### src/rtl/uart_frame_pkg.sv
// Shared UART frame definitions: delimiters, FSM states and byte-index map.
// UART_TX_FRAME_CHECKSUM_EN adds an XOR checksum byte ahead of EOM.
package uart_frame_pkg;

    localparam logic [7:0] SOM = 8'h73;
    localparam logic [7:0] EOM = 8'h65;

    typedef enum logic [1:0] {
        IDLE   = 2'd0,
        SEND   = 2'd1,
        FINISH = 2'd2
    } state_t;

    localparam logic [3:0] IDX_SOM    = 4'd0;
    localparam logic [3:0] IDX_SIGNUM = 4'd1;
    localparam logic [3:0] IDX_ADDER0 = 4'd2;
    localparam logic [3:0] IDX_AMPL0  = 4'd6;
    localparam logic [3:0] IDX_CSUM   = 4'd10;

`ifdef UART_TX_FRAME_CHECKSUM_EN
    localparam logic [3:0] IDX_EOM   = 4'd11;
    localparam int         FRAME_LEN = 12;
`else
    localparam logic [3:0] IDX_EOM   = 4'd10;
    localparam int         FRAME_LEN = 11;
`endif

    // Byte k of a 32-bit word, most significant byte first.
    function automatic logic [7:0] be_byte(input logic [31:0] w, input logic [1:0] k);
        case (k)
            2'd0:    return w[31:24];
            2'd1:    return w[23:16];
            2'd2:    return w[15:8];
            default: return w[7:0];
        endcase
    endfunction

endpackage

### src/rtl/uart_tx_frame_if.sv
// Byte-stream handshake toward the UART transmitter (valid/ready).
interface uart_tx_frame_if;

    logic [7:0] to_uart_data;
    logic       to_uart_valid;
    logic       to_uart_ready;

    modport master (output to_uart_data, output to_uart_valid, input to_uart_ready);
    modport slave  (input to_uart_data, input to_uart_valid, output to_uart_ready);

endinterface

### src/rtl/uart_frame_byte_sel.sv
// Combinational frame-index to byte mux over the snapshot registers.
// UART_TX_FRAME_CHECKSUM_EN adds the XOR checksum at IDX_CSUM.
import uart_frame_pkg::*;

module uart_frame_byte_sel (
    input  logic [3:0]  idx,
    input  logic [7:0]  signum,
    input  logic [31:0] adder,
    input  logic [31:0] amplitude,
    output logic [7:0]  frame_byte
);

`ifdef UART_TX_FRAME_CHECKSUM_EN
    logic [7:0] csum;
    assign csum = signum
                ^ adder[31:24] ^ adder[23:16] ^ adder[15:8] ^ adder[7:0]
                ^ amplitude[31:24] ^ amplitude[23:16] ^ amplitude[15:8] ^ amplitude[7:0];
`endif

    always_comb begin
        frame_byte = '0;
        case (idx)
            IDX_SOM:            frame_byte = SOM;
            IDX_SIGNUM:         frame_byte = signum;
            IDX_ADDER0:         frame_byte = be_byte(adder, 2'd0);
            IDX_ADDER0 + 4'd1:  frame_byte = be_byte(adder, 2'd1);
            IDX_ADDER0 + 4'd2:  frame_byte = be_byte(adder, 2'd2);
            IDX_ADDER0 + 4'd3:  frame_byte = be_byte(adder, 2'd3);
            IDX_AMPL0:          frame_byte = be_byte(amplitude, 2'd0);
            IDX_AMPL0 + 4'd1:   frame_byte = be_byte(amplitude, 2'd1);
            IDX_AMPL0 + 4'd2:   frame_byte = be_byte(amplitude, 2'd2);
            IDX_AMPL0 + 4'd3:   frame_byte = be_byte(amplitude, 2'd3);
`ifdef UART_TX_FRAME_CHECKSUM_EN
            IDX_CSUM:           frame_byte = csum;
`endif
            IDX_EOM:            frame_byte = EOM;
            default:            frame_byte = '0;
        endcase
    end

endmodule

### src/rtl/uart_tx_frame.sv
// Serialises one status frame ('s', signum, adder, amplitude, 'e') onto the UART TX stream.
// UART_TX_FRAME_CHECKSUM_EN inserts an XOR checksum byte before 'e'.
import uart_frame_pkg::*;

module uart_tx_frame (
    input  logic                   clk,
    input  logic                   rst_n,
    input  logic                   send,
    input  logic [7:0]             signal_number,
    input  logic [31:0]            adder,
    input  logic [31:0]            amplitude,
    uart_tx_frame_if.master        tx,
    output logic                   busy,
    output logic                   done
);

    state_t      state, state_n;
    logic [3:0]  idx, idx_n, nxt_idx;
    logic [7:0]  data_q, data_n, nxt_byte;
    logic        valid_q, valid_n;
    logic        busy_q, busy_n;
    logic        done_q, done_n;
    logic        pend_q, pend_n;
    logic        snap_ld;
    logic [7:0]  snap_sig;
    logic [31:0] snap_add, snap_amp;

    // Output byte is registered; the mux looks one index ahead so the next
    // byte is ready the cycle after an accept.
    assign nxt_idx = idx + 4'd1;

    uart_frame_byte_sel u_sel (
        .idx        (nxt_idx),
        .signum     (snap_sig),
        .adder      (snap_add),
        .amplitude  (snap_amp),
        .frame_byte (nxt_byte)
    );

    always_ff @(posedge clk or negedge rst_n) begin
        if (!rst_n) begin
            state   <= IDLE;
            idx     <= '0;
            data_q  <= '0;
            valid_q <= 1'b0;
            busy_q  <= 1'b0;
            done_q  <= 1'b0;
            pend_q  <= 1'b0;
        end else begin
            state   <= state_n;
            idx     <= idx_n;
            data_q  <= data_n;
            valid_q <= valid_n;
            busy_q  <= busy_n;
            done_q  <= done_n;
            pend_q  <= pend_n;
        end
    end

    always_ff @(posedge clk or negedge rst_n) begin
        if (!rst_n) begin
            snap_sig <= '0;
            snap_add <= '0;
            snap_amp <= '0;
        end else if (snap_ld) begin
            snap_sig <= signal_number;
            snap_add <= adder;
            snap_amp <= amplitude;
        end
    end

    always_comb begin
        state_n = state;
        idx_n   = idx;
        data_n  = data_q;
        valid_n = valid_q;
        busy_n  = busy_q;
        done_n  = 1'b0;
        pend_n  = pend_q;
        snap_ld = 1'b0;
        case (state)
            IDLE: begin
                if (send) begin
                    snap_ld = 1'b1;
                    idx_n   = IDX_SOM;
                    data_n  = SOM;
                    valid_n = 1'b1;
                    busy_n  = 1'b1;
                    state_n = SEND;
                end
            end
            SEND: begin
                pend_n = pend_q | send;
                if (tx.to_uart_ready) begin
                    if (idx == IDX_EOM) begin
                        valid_n = 1'b0;
                        data_n  = '0;
                        done_n  = 1'b1;
                        state_n = FINISH;
                    end else begin
                        idx_n  = nxt_idx;
                        data_n = nxt_byte;
                    end
                end
            end
            FINISH: begin
                // A request arriving here is honoured too, otherwise it would be lost.
                if (pend_q || send) begin
                    pend_n  = 1'b0;
                    snap_ld = 1'b1;
                    idx_n   = IDX_SOM;
                    data_n  = SOM;
                    valid_n = 1'b1;
                    state_n = SEND;
                end else begin
                    busy_n  = 1'b0;
                    state_n = IDLE;
                end
            end
            default: state_n = IDLE;
        endcase
    end

    assign tx.to_uart_data  = data_q;
    assign tx.to_uart_valid = valid_q;
    assign busy             = busy_q;
    assign done             = done_q;

endmodule

### src/flat_wrapper.sv
// flat-port wrapper written by rule: the top's interface ports become plain ports
module uart_tx_frame_flat 
  (clk, rst_n, send, signal_number, adder, amplitude, busy, done, tx_to_uart_data, tx_to_uart_valid, tx_to_uart_ready);
  uart_tx_frame_if tx_i ();
  input  logic clk;
  input  logic rst_n;
  input  logic send;
  input  logic [7:0] signal_number;
  input  logic [31:0] adder;
  input  logic [31:0] amplitude;
  output logic busy;
  output logic done;
  output wire logic [$bits(tx_i.to_uart_data)-1:0] tx_to_uart_data;
  output wire logic [$bits(tx_i.to_uart_valid)-1:0] tx_to_uart_valid;
  input wire logic [$bits(tx_i.to_uart_ready)-1:0] tx_to_uart_ready;
  assign tx_to_uart_data = tx_i.to_uart_data;
  assign tx_to_uart_valid = tx_i.to_uart_valid;
  assign tx_i.to_uart_ready = tx_to_uart_ready;
  uart_tx_frame u_core (.clk(clk), .rst_n(rst_n), .send(send), .signal_number(signal_number), .adder(adder), .amplitude(amplitude), .tx(tx_i), .busy(busy), .done(done));
endmodule
### config.mk
export PLATFORM = asap7
export DESIGN_NAME = uart_tx_frame_flat
export DESIGN_NICKNAME = d
export VERILOG_FILES = /design/src/rtl/uart_frame_pkg.sv /design/src/rtl/uart_tx_frame_if.sv /design/src/rtl/uart_frame_byte_sel.sv /design/src/rtl/uart_tx_frame.sv /design/src/flat_wrapper.sv
export SDC_FILE = /design/constraint.sdc
export NUM_CORES = 1
export LEC_CHECK = 0
export ABC_AREA = 1
export ABC_CLOCK_PERIOD_IN_PS = 230
export BUFFER_PORTS_ARGS = -buffer_cell BUFx2_ASAP7_75t_R
export CAP_MARGIN = 5
export CORE_UTILIZATION = 40
export CORNER = BC
export CTS_BUF_LIST = BUFx8_ASAP7_75t_R BUFx16f_ASAP7_75t_R
export DETAILED_ROUTE_END_ITERATION = 8
export GPL_TIMING_DRIVEN = 0
export PLACE_DENSITY = 0.59
export SYNTH_ARGS = -nofsm -noshare
export SYNTH_HDL_FRONTEND = slang
export SYNTH_SLANG_ARGS = --single-unit
### constraint.sdc
# times in ps, capacitances in fF
create_clock -name clk -period 230 [get_ports clk]
set_input_delay 11.5 -clock clk [delete_from_list [all_inputs] [get_ports clk]]
set_output_delay 11.5 -clock clk [all_outputs]
set_load 2 [all_outputs]
; ---- Yosys cells after proc, flatten, opt, wreduce, memory -nomap -nowiden
; Cells that the tools add are included.
[totals]
in_bits = 76
output_inout_bits = 11
wordCells = 74
reg_bits = 90
[classes]
eq_ne = 19
mux = 31
bitwise_logic = 1
add_sub_neg = 1
reduce_logical = 12
[op_table]
columns = op, n
row1 = $pmux W8 S11, 1
row2 = $mux W8, 4
row3 = $pmux W8 S3, 1
row4 = $eq A4 B3 Y1 const B, 4
row5 = $eq A4 B4 Y1 const B, 4
row6 = $mux W4, 4
row7 = $mux W1, 12
row8 = $pmux W4 S3, 1
row9 = $reduce_and A5 Y1, 2
row10 = $eq A4 B2 Y1 const B, 2
row11 = $ne A2 B2 Y1 const B, 4
row12 = $mux W2, 3
row13 = $pmux W1 S2, 3
row14 = $pmux W2 S3, 1
row15 = $reduce_and A3 Y1, 2
row16 = $add A4 B1 Y4 const B, 1
row17 = $eq A4 B1 Y1 const B, 1
row18 = $logic_not A4 Y1, 1
row19 = $ne A2 B1 Y1 const B, 2
row20 = $reduce_and A4 Y1, 1
row21 = $reduce_bool A2 Y1, 2
row22 = $pmux W1 S3, 1
row23 = $reduce_bool A3 Y1, 1
row24 = $eq A2 B1 Y1 const B, 1
row25 = 5 further kinds, 5

; ---- Logic depth before layout (Yosys ltp)
; Gate-level depths: netlist (run 1).
[logic_depth]
ltp_word = 6
mapped_depth = 9
depth_no_buf = 8

; ---- Modules after synthesis
; Synthesis (run 1) repeated with hierarchy kept, for this count alone.
[hier_totals]
cells_unflattened = 576
area_unflattened_um2 = 85.191
[by_module_without_submodules]
columns = module, area_each_um2, instances, cells_per_inst, seq_area_each_um2
row1 = uart_tx_frame, 67.024, 1, 411, 34.117
row2 = uart_frame_byte_sel, 18.167, 1, 165, 0.000

; ---- Worst setup path after synthesis (run 1)
; Ideal clock, no wire load.
[synth_timing]
path_kind = register -> register
start = reg u_core.state[1]
end = reg u_core.data_q[5] (netlist: u_core.tx.to_uart_data[5])
setup_time_ps = 15.0
period_less_slack_ps = 185.7
required_ps = 215.0
path_stages_with_launch = 8
path_slack_ps = 44.3
t_arrival_ps = 170.7
path_buffers = 1
path_cell_list = DFFASRHQNx1 INVx3 NOR2x1 AOI21x1 OAI21x1 BUFx6f AND2x2 AOI21x1
[synth_via]
elab_chain_len = 3
word_cells_on_any_way = 9
cone_classes = 5 x eq/ne / 1 x mux / 3 x reduce/logical
[synth_lines]
columns = element, line_no
row1 = start: declaration, uart_tx_frame.sv:17  ; state_t state, state_n;
row2 = start signal: assignment, uart_tx_frame.sv:50  ; state <= state_n;
row3 = $eq A2 B2 Y1 (tied with other cells), uart_tx_frame.sv:81  ; case (state)
row4 = $ne A2 B1 Y1 (no source line) (tied with other cells), --
row5 = $reduce_and A4 Y1 (no source line), --
row6 = end signal: assignment, uart_tx_frame.sv:52  ; data_q <= data_n;
row7 = end: declaration, uart_tx_frame.sv:19  ; logic [7:0] data_q, data_n, nxt_byte;
; Several ways; a longest one is shown, not always the timed one.
; A chain may end at the register's enable or synchronous reset.

; ---- Worst setup path after layout (run 1)
[layout_timing]
start = reg u_core.state[1]
end = reg u_core.snap_amp[14]
[layout_via]
elab_chain_len = 2
word_cells_on_any_way = 3
cone_classes = 1 x eq/ne / 1 x mux / 1 x reduce/logical
[layout_lines]
columns = element, line_no
row1 = $eq A2 B2 Y1 or $logic_not A2 Y1 (tied branches), uart_tx_frame.sv:81
row2 = $pmux W1 S2 (*), uart_tx_frame.sv:81
row3 = end signal: assignment, uart_tx_frame.sv:68  ; snap_amp <= amplitude;
row4 = end: declaration, uart_tx_frame.sv:26  ; logic [31:0] snap_add, snap_amp;
; Every way passes the cells marked *; elsewhere a longest branch is shown, timed or not.

==> run_results.csv, run 1 <==
group,metric,value,unit
status,run_status,"finished, final reports clean",
clocking,cts_hold_buf,150,
clocking,cts_tree,"built",
timing,finalSetupTns,0,ps
detailed_routing,wl_m3,799,um
yosys,yosys-top-cells-area,"DFFASRHQNx1, AO21x2, AND2x2",
final_layout,most-common-layout-cells,"BUFx2, DFFASRHQNx1, TIEHIx1",
worst_setup_path,path_buf_inv,4,
floorplan,fp.coreArea,178,um2
timing,max_freq,4710,MHz
timing,fin_crit_sh,0.923,
worst_setup_path,slowest_stage,"DFFASRHQNx1",
final_layout,nFillCells,981,
clocking,clockBufferDepth,2,
detailed_routing,vias,5509,
worst_setup_path,cp-start-kind,"flip-flop",
clocking,cts_buffers,9,
timing,rsz0062_at_grt,"false",
clocking,htree_levels,3,
power,power.leakage,51.3,nW
clocking,clock_sinks,90,
worst_setup_path,r2r-start,"u_core.state[1]",
worst_setup_path,crit_path_cell_trace,"INVx3, AND3x2, NOR2x2, INVx4, BUFx12f, BUFx6f, AO21x2",
final_layout,drive_above_1_share,0.496,
final_layout,final_area,99.7,um2
power,ir_drop,5.96,mV
floorplan,boundaryPins,87,
detailed_routing,ant_nets,0,
detailed_routing,dr.pass1.iters,4,
global_route,grt_pass1_wl,2660,um
floorplan,die_h,15.5,um
placed_design,gp_congestion,0.557,
yosys,ys_types,35,
global_route,grt_overflow,0,
worst_setup_path,cpLargestDelayFamily,"buffers and inverters",
global_route,grt_max_degree,40,
final_layout,antennaDiodeCount,0,
yosys,synth_cells,502,
worst_setup_path,cp_max_fo,10,
worst_setup_path,cp_slowest_stage_delay,60,ps
clocking,clockRootBuffer,"BUFx8",
yosys,seq_area_frac_synth,0.469,
timing,period_minus_slack,212,ps
worst_setup_path,required,258,ps
final_layout,finish.net_count,916,
run,maxCapViolations,0,
yosys,synth_xor_area_frac,0.00441,
power,finalPower,0.00307,W
worst_setup_path,end_kind,"flip-flop",
detailed_routing,drt_iter0_drc,89,
detailed_routing,wire_per_inst,1.76,um
detailed_routing,avgViaCountPerCell,5.84,
timing,final_max_slew_viol_count,0,
yosys,ys_seq_elements,90,
clocking,path_clk_slew,15,ps
placed_design,io_buffers,86,
worst_setup_path,rr_endpoint,"u_core.snap_amp[14]",
yosys,synth_comb_area_leader,"simple AND/OR/NAND/NOR gates",
worst_setup_path,arrival,240,ps
worst_setup_path,reg2reg_depth,7,
yosys,synth_fa_ha_area_frac,0,
yosys,synth-simple-area-share,0.266,
placed_design,post-dp-hpwl,1230,um
yosys,synth_top_area_frac,0.469,
min_path,worstHoldStart,"signal_number[6]",
yosys,synth.avg_cell_area,0.145,um2
min_path,min_path_cells,4,
floorplan,rows,49,
yosys,syn_area,72.7,um2
detailed_routing,route.detailed.drc,0,
yosys,ys_warn_count,1,
timing,slew_headroom,0.805,
placed_design,placed_area,86.3,um2
detailed_routing,dr_wl_m4,116,um
final_layout,regArea,34.1,um2
floorplan,die_x,15.5,um
clocking,post-cts-setup-buffer-count,0,
timing,hold_viol,0,
floorplan,start_util,0.409,
clocking,post_cts_resized,0,
yosys,synth_compound_area_frac,0.168,
detailed_routing,drt-m2-wl,668,um
worst_setup_path,path_class,"reg2reg",
min_path,worstHoldEndpoint,"u_core.snap_sig[6]",
min_path,min_path_type,"in2reg",
timing,worstMarginPinSlew,62.5,ps
timing,setup_violations,0,
final_layout,area_delta_synth_final,37.1,%
yosys,yosysTopAreaCell,"DFFASRHQNx1",
global_route,grt_usage,0.0877,
detailed_routing,drt_wl_total,1660,um
floorplan,dieArea,240,um2
global_route,grt_pass1_vias,5475,
final_layout,mostFrequentLayoutCell,"BUFx2",
clocking,clock_latency,42,ps
power,power_density,30900,mW/mm2
worst_setup_path,r2r_setup_slack,18,ps
timing,finClkSkew,2.92,ps
final_layout,multi_input_area,31.8,um2
-- worst register-to-register path, stage delays in order, from the launching register on --
cell         delay (ps)
DFFASRHQNx1          60
INVx3                14
AND3x2               27
NOR2x2               19
INVx4                20
BUFx12f              18
BUFx6f               21
AO21x2               19
-- cell usage after synthesis --
cell type and number:
AND2x2 61, AND3x1 3, AND3x2 1, AND4x1 5
AND4x2 1, AO21x1 16, AO21x2 60, AO22x1 6
AOI211x1 1, AOI21x1 14, AOI22x1 1, BUFx12f 1
BUFx2 2, BUFx3 8, BUFx4f 1, BUFx6f 12
DFFASRHQNx1 90, INVx1 72, INVx2 4, INVx3 2
INVx4 2, NAND2x1 40, NAND2x2 2, NAND3x1 16
NAND3x2 1, NOR2x1 45, NOR2x2 2, NOR3x1 12
OA21x2 2, OAI21x1 10, OAI22x1 4, OR2x2 1
OR3x1 1, TIEHIx1 1, XOR2x2 2
-- worst max-delay path by stage --
| stage | startpoint | endpoint | slack, ps | depth (start not counted) |
|---|---|---|---|---|
| floorplan | u_core.state[1] | u_core.tx.to_uart_data[5] | 44 | 7 |
| detailed placement | u_core.state[1] | u_core.snap_amp[14] | 25 | 7 |
| global route | u_core.state[1] | u_core.snap_amp[14] | 12 | 7 |
| global placement | u_core.state[1] | u_core.snap_amp[15] | 27 | 7 |
| finish | u_core.state[1] | u_core.snap_amp[14] | 18 | 7 |
| CTS | u_core.state[1] | u_core.snap_amp[14] | 22 | 7 |
-- cell type report --
type / instances / share of cell area
sequential: 90 / 0.342
multi-input combinational: 307 / 0.319
timing repair buffer: 238 / 0.179
tie: 90 / 0.0395
inverter: 80 / 0.0372
buffer: 24 / 0.0298
tap: 98 / 0.0287
clock buffer: 12 / 0.0211
clock inverter: 4 / 0.00293
-- sequential cells by signal, summed over array words and instances, names as in the netlist --
register,cells
u_core.snap_sig,8
u_core.tx.to_uart_data,8
u_core.tx.to_uart_valid,1
u_core.busy,1
u_core.done,1
u_core.snap_amp,32
u_core.pend_q,1
u_core.snap_add,32
u_core.state,2
u_core.idx,4
-- kinds of logic after synthesis --
logic type,count (synthesis)
AND/OR/NAND/NOR,191
buffers and inverters,104
AO/OA/AOI/OAI,114
XOR/XNOR,2
flip-flops,90
other,1
-- layer usage --
| metal | vias up | GRT usage | part of all wire |
|---|---|---|---|
| M1 | 2161 | - | - |
| M2 | 3029 | 0.204 | 0.40 |
| M3 | 260 | 0.172 | 0.48 |
| M4 | 59 | 0.0210 | 0.070 |
| M5 | 0 | 0.0341 | 0.043 |
| M6 | 0 | 0 | 0 |
| M7 | - | 0 | 0 |
-- per-stage QoR --
| step | hold slack [ps] | std cells | worst slack, ps | util |
|---|---|---|---|---|
| after floorplan | -5.40 | 591 | 44.3 | - |
| after global placement | 26.3 | 775 | 26.8 | 0.482 |
| after detailed placement | 26.4 | 777 | 25.2 | 0.485 |
| final | 4.65 | 943 | 17.6 | 0.560 |
| after global routing | 3.46 | 943 | 11.6 | 0.560 |
| after CTS | 3.25 | 943 | 21.9 | 0.560 |
-- power breakdown --
group | total (W) | switching, W | internal, W
logic | 0.00152 | 0.000757 | 0.000768
registers | 0.00109 | 0.000141 | 0.000952
clock network | 0.000458 | 0.000215 | 0.000244
total | 0.00307 | 0.00111 | 0.00196
No activity file was read; power rests on OpenSTA's default activity.
==> run 2, diff against run 1 <==
--- a/config.mk
+++ b/config.mk
@@ -9,12 +9,12 @@
 export ABC_CLOCK_PERIOD_IN_PS = 230
 export BUFFER_PORTS_ARGS = -buffer_cell BUFx2_ASAP7_75t_R
 export CAP_MARGIN = 5
-export CORE_UTILIZATION = 40
+export CORE_UTILIZATION = 50
 export CORNER = BC
 export CTS_BUF_LIST = BUFx8_ASAP7_75t_R BUFx16f_ASAP7_75t_R
 export DETAILED_ROUTE_END_ITERATION = 8
 export GPL_TIMING_DRIVEN = 0
-export PLACE_DENSITY = 0.59
+export PLACE_DENSITY = 0.82
 export SYNTH_ARGS = -nofsm -noshare
 export SYNTH_HDL_FRONTEND = slang
 export SYNTH_SLANG_ARGS = --single-unit
==> run 2 against run 1 <==
The run now ends with negative hold slack unresolved. Die area down 18%. Final area down 0.69%. Clock skew about the same. Sequential cell count unchanged. Fmax up 1.5%. Utilization up 13 points. First-iteration DRC count up 15%. Combinational power about the same. Clock-buffer cell count down 2. Critical path type unchanged.
==> run_results.csv, run 2 (synthesis gave the netlist of run 1 again) <==
group,metric,value,unit
detailed_routing,drt-m2-wl,551,um
timing,worstMarginPinSlew,50.8,ps
clocking,clockRootBuffer,"BUFx8",
final_layout,nFillCells,657,
worst_setup_path,cp-start-kind,"flip-flop",
clocking,cts_tree,"built",
placed_design,gp_congestion,0.570,
min_path,min_path_type,"in2async",
clocking,clock_sinks,90,
floorplan,boundaryPins,87,
worst_setup_path,cp_max_fo,10,
clocking,post_cts_resized,0,
detailed_routing,avgViaCountPerCell,6.04,
detailed_routing,route.detailed.drc,0,
worst_setup_path,reg2reg_depth,7,
global_route,grt_pass1_vias,5595,
placed_design,io_buffers,86,
power,power_density,30700,mW/mm2
detailed_routing,wire_per_inst,1.76,um
floorplan,rows,44,
status,run_status,"finished, violations left",
timing,finalSetupTns,0,ps
timing,rsz0062_at_grt,"false",
timing,hold_viol,3,
floorplan,die_h,14.1,um
floorplan,fp.coreArea,142,um2
floorplan,die_x,14.1,um
clocking,path_clk_slew,13,ps
final_layout,most-common-layout-cells,"BUFx2, DFFASRHQNx1, TIEHIx1",
floorplan,dieArea,198,um2
global_route,grt_pass1_wl,2670,um
worst_setup_path,path_class,"reg2reg",
clocking,htree_levels,3,
global_route,grt_usage,0.107,
final_layout,final_area,99.0,um2
final_layout,mostFrequentLayoutCell,"BUFx2",
timing,fin_crit_sh,0.910,
worst_setup_path,required,258,ps
worst_setup_path,end_kind,"flip-flop",
detailed_routing,drt_iter0_drc,102,
status,violations,"negative hold slack",
power,ir_drop,7.46,mV
detailed_routing,drt_wl_total,1640,um
final_layout,finish.net_count,914,
final_layout,area_delta_synth_final,36.2,%
placed_design,placed_area,85.4,um2
detailed_routing,dr.pass1.iters,4,
final_layout,drive_above_1_share,0.493,
timing,max_freq,4780,MHz
global_route,grt_overflow,0,
floorplan,start_util,0.510,
clocking,clockBufferDepth,2,
final_layout,antennaDiodeCount,0,
clocking,cts_buffers,9,
timing,setup_violations,0,
power,finalPower,0.00304,W
timing,slew_headroom,0.841,
run,maxCapViolations,0,
timing,fin_hold_ws,-1.03,ps
detailed_routing,wl_m3,831,um
global_route,grt_max_degree,91,
clocking,clock_latency,42,ps
worst_setup_path,arrival,237,ps
final_layout,top_regs,"u_core.snap_add (32), u_core.snap_amp (32)",
detailed_routing,dr_wl_m4,189,um
detailed_routing,vias,5619,
timing,period_minus_slack,209,ps
detailed_routing,ant_nets,0,
timing,final_max_slew_viol_count,0,
power,power.leakage,51.0,nW
timing,finClkSkew,2.90,ps
placed_design,post-dp-hpwl,1150,um
## run 2: final cells by class
type	instances	area (um2)	share of cell area
buffer	24	2.97	0.0300
clock buffer	10	1.75	0.0177
clock inverter	6	0.394	0.00398
inverter	80	3.70	0.0374
multi-input combinational	307	31.8	0.322
sequential	90	34.1	0.345
tap	88	2.57	0.0259
tie	90	3.94	0.0398
timing repair buffer	236	17.7	0.179
## run 2: worst paths after layout
kind | from | end | slack (ps)
worst min-delay path | rst_n | u_core.snap_amp[22] | -1
worst min register to register | u_core.busy | u_core.busy | 47
max in group asynchronous | rst_n | u_core.snap_amp[28] | 206
worst max-delay path | u_core.state[1] | u_core.snap_amp[19] | 21
min in group clk | amplitude[31] | u_core.snap_amp[31] | 5
worst max register to register | u_core.state[1] | u_core.snap_amp[19] | 21
## run 2: metrics by stage
| stage | cells | setup slack, ps | hold slack (ps) | util |
|---|---|---|---|---|
| finish | 931 | 20.7 | -1.03 | 0.695 |
| global route | 931 | 16.4 | 0.292 | 0.695 |
| CTS | 927 | 24.7 | 3.70 | 0.689 |
| detailed placement | 765 | 26.4 | 26.5 | 0.600 |
| global placement | 765 | 29.5 | 26.3 | 0.600 |
| floorplan | 591 | 44.3 | -5.40 | - |
## run 2: power by group
| part | internal, W | switching, W |
|---|---|---|
| clock | 0.000207 | 0.000210 |
| sequential | 0.000952 | 0.000143 |
| combinational | 0.000767 | 0.000759 |
## run 2: worst max-delay path, cell delays in order, from the launching register on
cell,delay (ps)
DFFASRHQNx1,60
INVx3,14
AND3x2,27
NOR2x2,18
INVx4,15
BUFx12f,18
BUFx6f,16
AO21x2,17
## run 2: per-layer routing
| metal | vias up | GRT usage | share of wire |
|---|---|---|---|
| M7 | - | 0 | 0 |
| M6 | 0 | 0 | 0 |
| M5 | 2 | 0.0384 | 0.043 |
| M4 | 62 | 0.0265 | 0.12 |
| M3 | 403 | 0.231 | 0.51 |
| M2 | 2995 | 0.229 | 0.34 |
| M1 | 2157 | - | - |
## run 2: repair_timing
| item | in CTS | in global routing |
|---|---|---|
| setup buffers | 0 | 0 |
| hold buffers | 146 | 2 |
| hold endpoints to repair | 75 | 15 |
==> run 3, diff against run 2 <==
--- a/config.mk
+++ b/config.mk
@@ -6,15 +6,15 @@
 export NUM_CORES = 1
 export LEC_CHECK = 0
 export ABC_AREA = 1
-export ABC_CLOCK_PERIOD_IN_PS = 230
+export ABC_CLOCK_PERIOD_IN_PS = 181
 export BUFFER_PORTS_ARGS = -buffer_cell BUFx2_ASAP7_75t_R
 export CAP_MARGIN = 5
-export CORE_UTILIZATION = 50
+export CORE_UTILIZATION = 52
 export CORNER = BC
 export CTS_BUF_LIST = BUFx8_ASAP7_75t_R BUFx16f_ASAP7_75t_R
 export DETAILED_ROUTE_END_ITERATION = 8
 export GPL_TIMING_DRIVEN = 0
-export PLACE_DENSITY = 0.82
+export PLACE_DENSITY_LB_ADDON = 0.25
 export SYNTH_ARGS = -nofsm -noshare
 export SYNTH_HDL_FRONTEND = slang
 export SYNTH_SLANG_ARGS = --single-unit
==> constraint.sdc (replaced) <==
# times in ps, capacitances in fF
create_clock -name clk -period 181 [get_ports clk]
set_input_delay 9.05 -clock clk [delete_from_list [all_inputs] [get_ports clk]]
set_output_delay 9.05 -clock clk [all_outputs]
set_load 2 [all_outputs]
==> run 3 against run 2 <==
Combinational power increased by 52%. Critical path type unchanged. Largest power group unchanged. The run ends with negative setup slack unresolved. Sequential cell count unchanged. Clock skew grew 0.92 ps. Utilization grew 8.4 points. Final cell count rose by 3.9%. Power increased by 40%.
==> run_results.csv, run 3 (synthesis gave the netlist of run 1 again) <==
group,metric,value,unit
status,run_status,"finished, violations left",
status,violations,"negative setup slack",
global_route,grt_pass1_wl,2740,um
timing,period_minus_slack,190,ps
worst_setup_path,path_class,"reg2reg",
timing,final_max_slew_viol_count,0,
worst_setup_path,cp-start-kind,"flip-flop",
final_layout,finish.net_count,952,
placed_design,io_buffers,86,
global_route,grt_overflow,0,
floorplan,boundaryPins,87,
worst_setup_path,cp_max_fo,5,
worst_setup_path,r2r_setup_slack,-9,ps
detailed_routing,route.detailed.drc,0,
final_layout,antennaDiodeCount,0,
worst_setup_path,arrival,227,ps
clocking,cts_tree,"built",
floorplan,dieArea,191,um2
floorplan,rows,43,
worst_setup_path,slowest_stage,"DFFASRHQNx1",
final_layout,mostFrequentLayoutCell,"BUFx2",
min_path,min_path_type,"in2reg",
final_layout,most-common-layout-cells,"BUFx2, DFFASRHQNx1, TIEHIx1",
floorplan,die_x,13.8,um
worst_setup_path,cp_common_cell,"NOR2x2",
final_layout,final_area,106,um2
clocking,path_clk_slew,15,ps
clocking,cts_buffers,9,
floorplan,fp.coreArea,137,um2
final_layout,drive_above_1_share,0.543,
timing,fin_ws,-8.65,ps
floorplan,start_util,0.532,
detailed_routing,drt_iter0_drc,117,
placed_design,gp_congestion,0.565,
timing,setup_violations,83,
run,maxCapViolations,0,
power,power_density,39900,mW/mm2
placed_design,placed_area,85.4,um2
placed_design,post-dp-hpwl,1120,um
timing,max_freq,5270,MHz
timing,finalSetupTns,-438,ps
worst_setup_path,crit_path_cell_trace,"INVx3, AND3x4, NOR2x2, INVx4, BUFx6f, BUFx12f, NOR2x2, AO21x2",
global_route,grt_pass1_vias,5656,
timing,finClkSkew,3.82,ps
timing,fin_hold_ws,1.39,ps
detailed_routing,ant_nets,0,
timing,worstMarginPinSlew,56.3,ps
floorplan,die_h,13.8,um
detailed_routing,vias,5811,
clocking,clock_sinks,90,
clocking,clockRootBuffer,"BUFx8",
power,power.leakage,59.7,nW
clocking,clock_latency,43,ps
timing,fin_crit_sh,1.05,
detailed_routing,wire_per_inst,1.79,um
timing,slew_headroom,0.824,
final_layout,area_delta_synth_final,46.4,%
clocking,clockBufferDepth,2,
detailed_routing,drt_wl_total,1730,um
global_route,grt_max_degree,91,
worst_setup_path,end_kind,"flip-flop",
worst_setup_path,required,219,ps
timing,hold_viol,0,
final_layout,top_regs,"u_core.snap_add (32), u_core.snap_amp (32)",
worst_setup_path,cp_slowest_stage_delay,54,ps
power,ir_drop,15.9,mV
detailed_routing,dr.pass1.iters,3,
detailed_routing,avgViaCountPerCell,6.01,
global_route,grt_usage,0.114,
timing,rsz0062_at_grt,"true",
clocking,htree_levels,3,
run 3: changes by cell type in the layout (fill, tap and decap cells not counted), sizes merged:
cell,previous run,this run
BUF,270,307
INV,86,87
run 3: worst paths after layout:
kind | start | endpoint | depth (start not counted)
min in group asynchronous | rst_n | u_core.snap_amp[23] | 4
worst max register to register | u_core.state[1] | u_core.snap_amp[9] | 8
worst min register to register | u_core.tx.to_uart_valid | u_core.tx.to_uart_valid | 2
worst max-delay path | u_core.state[1] | u_core.snap_amp[9] | 8
max in group asynchronous | rst_n | u_core.snap_add[20] | 4
worst min-delay path | signal_number[5] | u_core.snap_sig[5] | 4
run 3: critical path, delay by kind of cell (launching register included):
kind	cells	cell delay (ps)
AO/OA/AOI/OAI	1	19
flip-flops	1	54
AND/OR/NAND/NOR	3	46
buffers and inverters	4	59
run 3: layer usage:
metal,track usage,vias to the layer above,wire length (um)
M1,-,2233,-
M2,0.240,3097,568
M3,0.242,417,892
M4,0.0315,64,193
M5,0.0437,0,80
M6,0,0,0
M7,0,-,0
run 3: final cells by class:
| class | instances | area [um2] |
|---|---|---|
| tap | 86 | 2.51 |
| clock inverter | 7 | 0.452 |
| tie | 90 | 3.94 |
| buffer | 24 | 4.40 |
| multi-input combinational | 307 | 33.4 |
| clock buffer | 9 | 1.57 |
| inverter | 80 | 3.81 |
| fill | 557 | 30.3 |
| sequential | 90 | 34.1 |
| timing repair buffer | 274 | 22.2 |
run 3: what timing repair did:
item	in CTS	in global routing
gates cloned	5	0
hold buffers	146	3
pin swaps	31	9
gates resized for setup	44	26
setup buffers	29	3
endpoints found under the setup margin	85	86
hold endpoints to repair	76	12
run 3: where the power goes:
group / internal (W) / switching [W] / leakage [nW]
Sequential: 0.00121 / 0.000195 / 10.3
Combinational: 0.00124 / 0.00109 / 47.7
Clock: 0.000240 / 0.000268 / 1.65
Total: 0.00269 / 0.00155 / 59.7
run 3: through the flow:
| stage | instances | util | setup slack [ps] | total power, W |
|---|---|---|---|---|
| after floorplan | 591 | - | -4.70 | 0.00300 |
| after global placement | 763 | 0.624 | -19.1 | 0.00324 |
| after detailed placement | 763 | 0.624 | -21.7 | 0.00326 |
| after CTS | 959 | 0.758 | -1.60 | 0.00409 |
| after global routing | 967 | 0.779 | -12.4 | 0.00437 |
| final | 967 | 0.779 | -8.65 | 0.00424 |
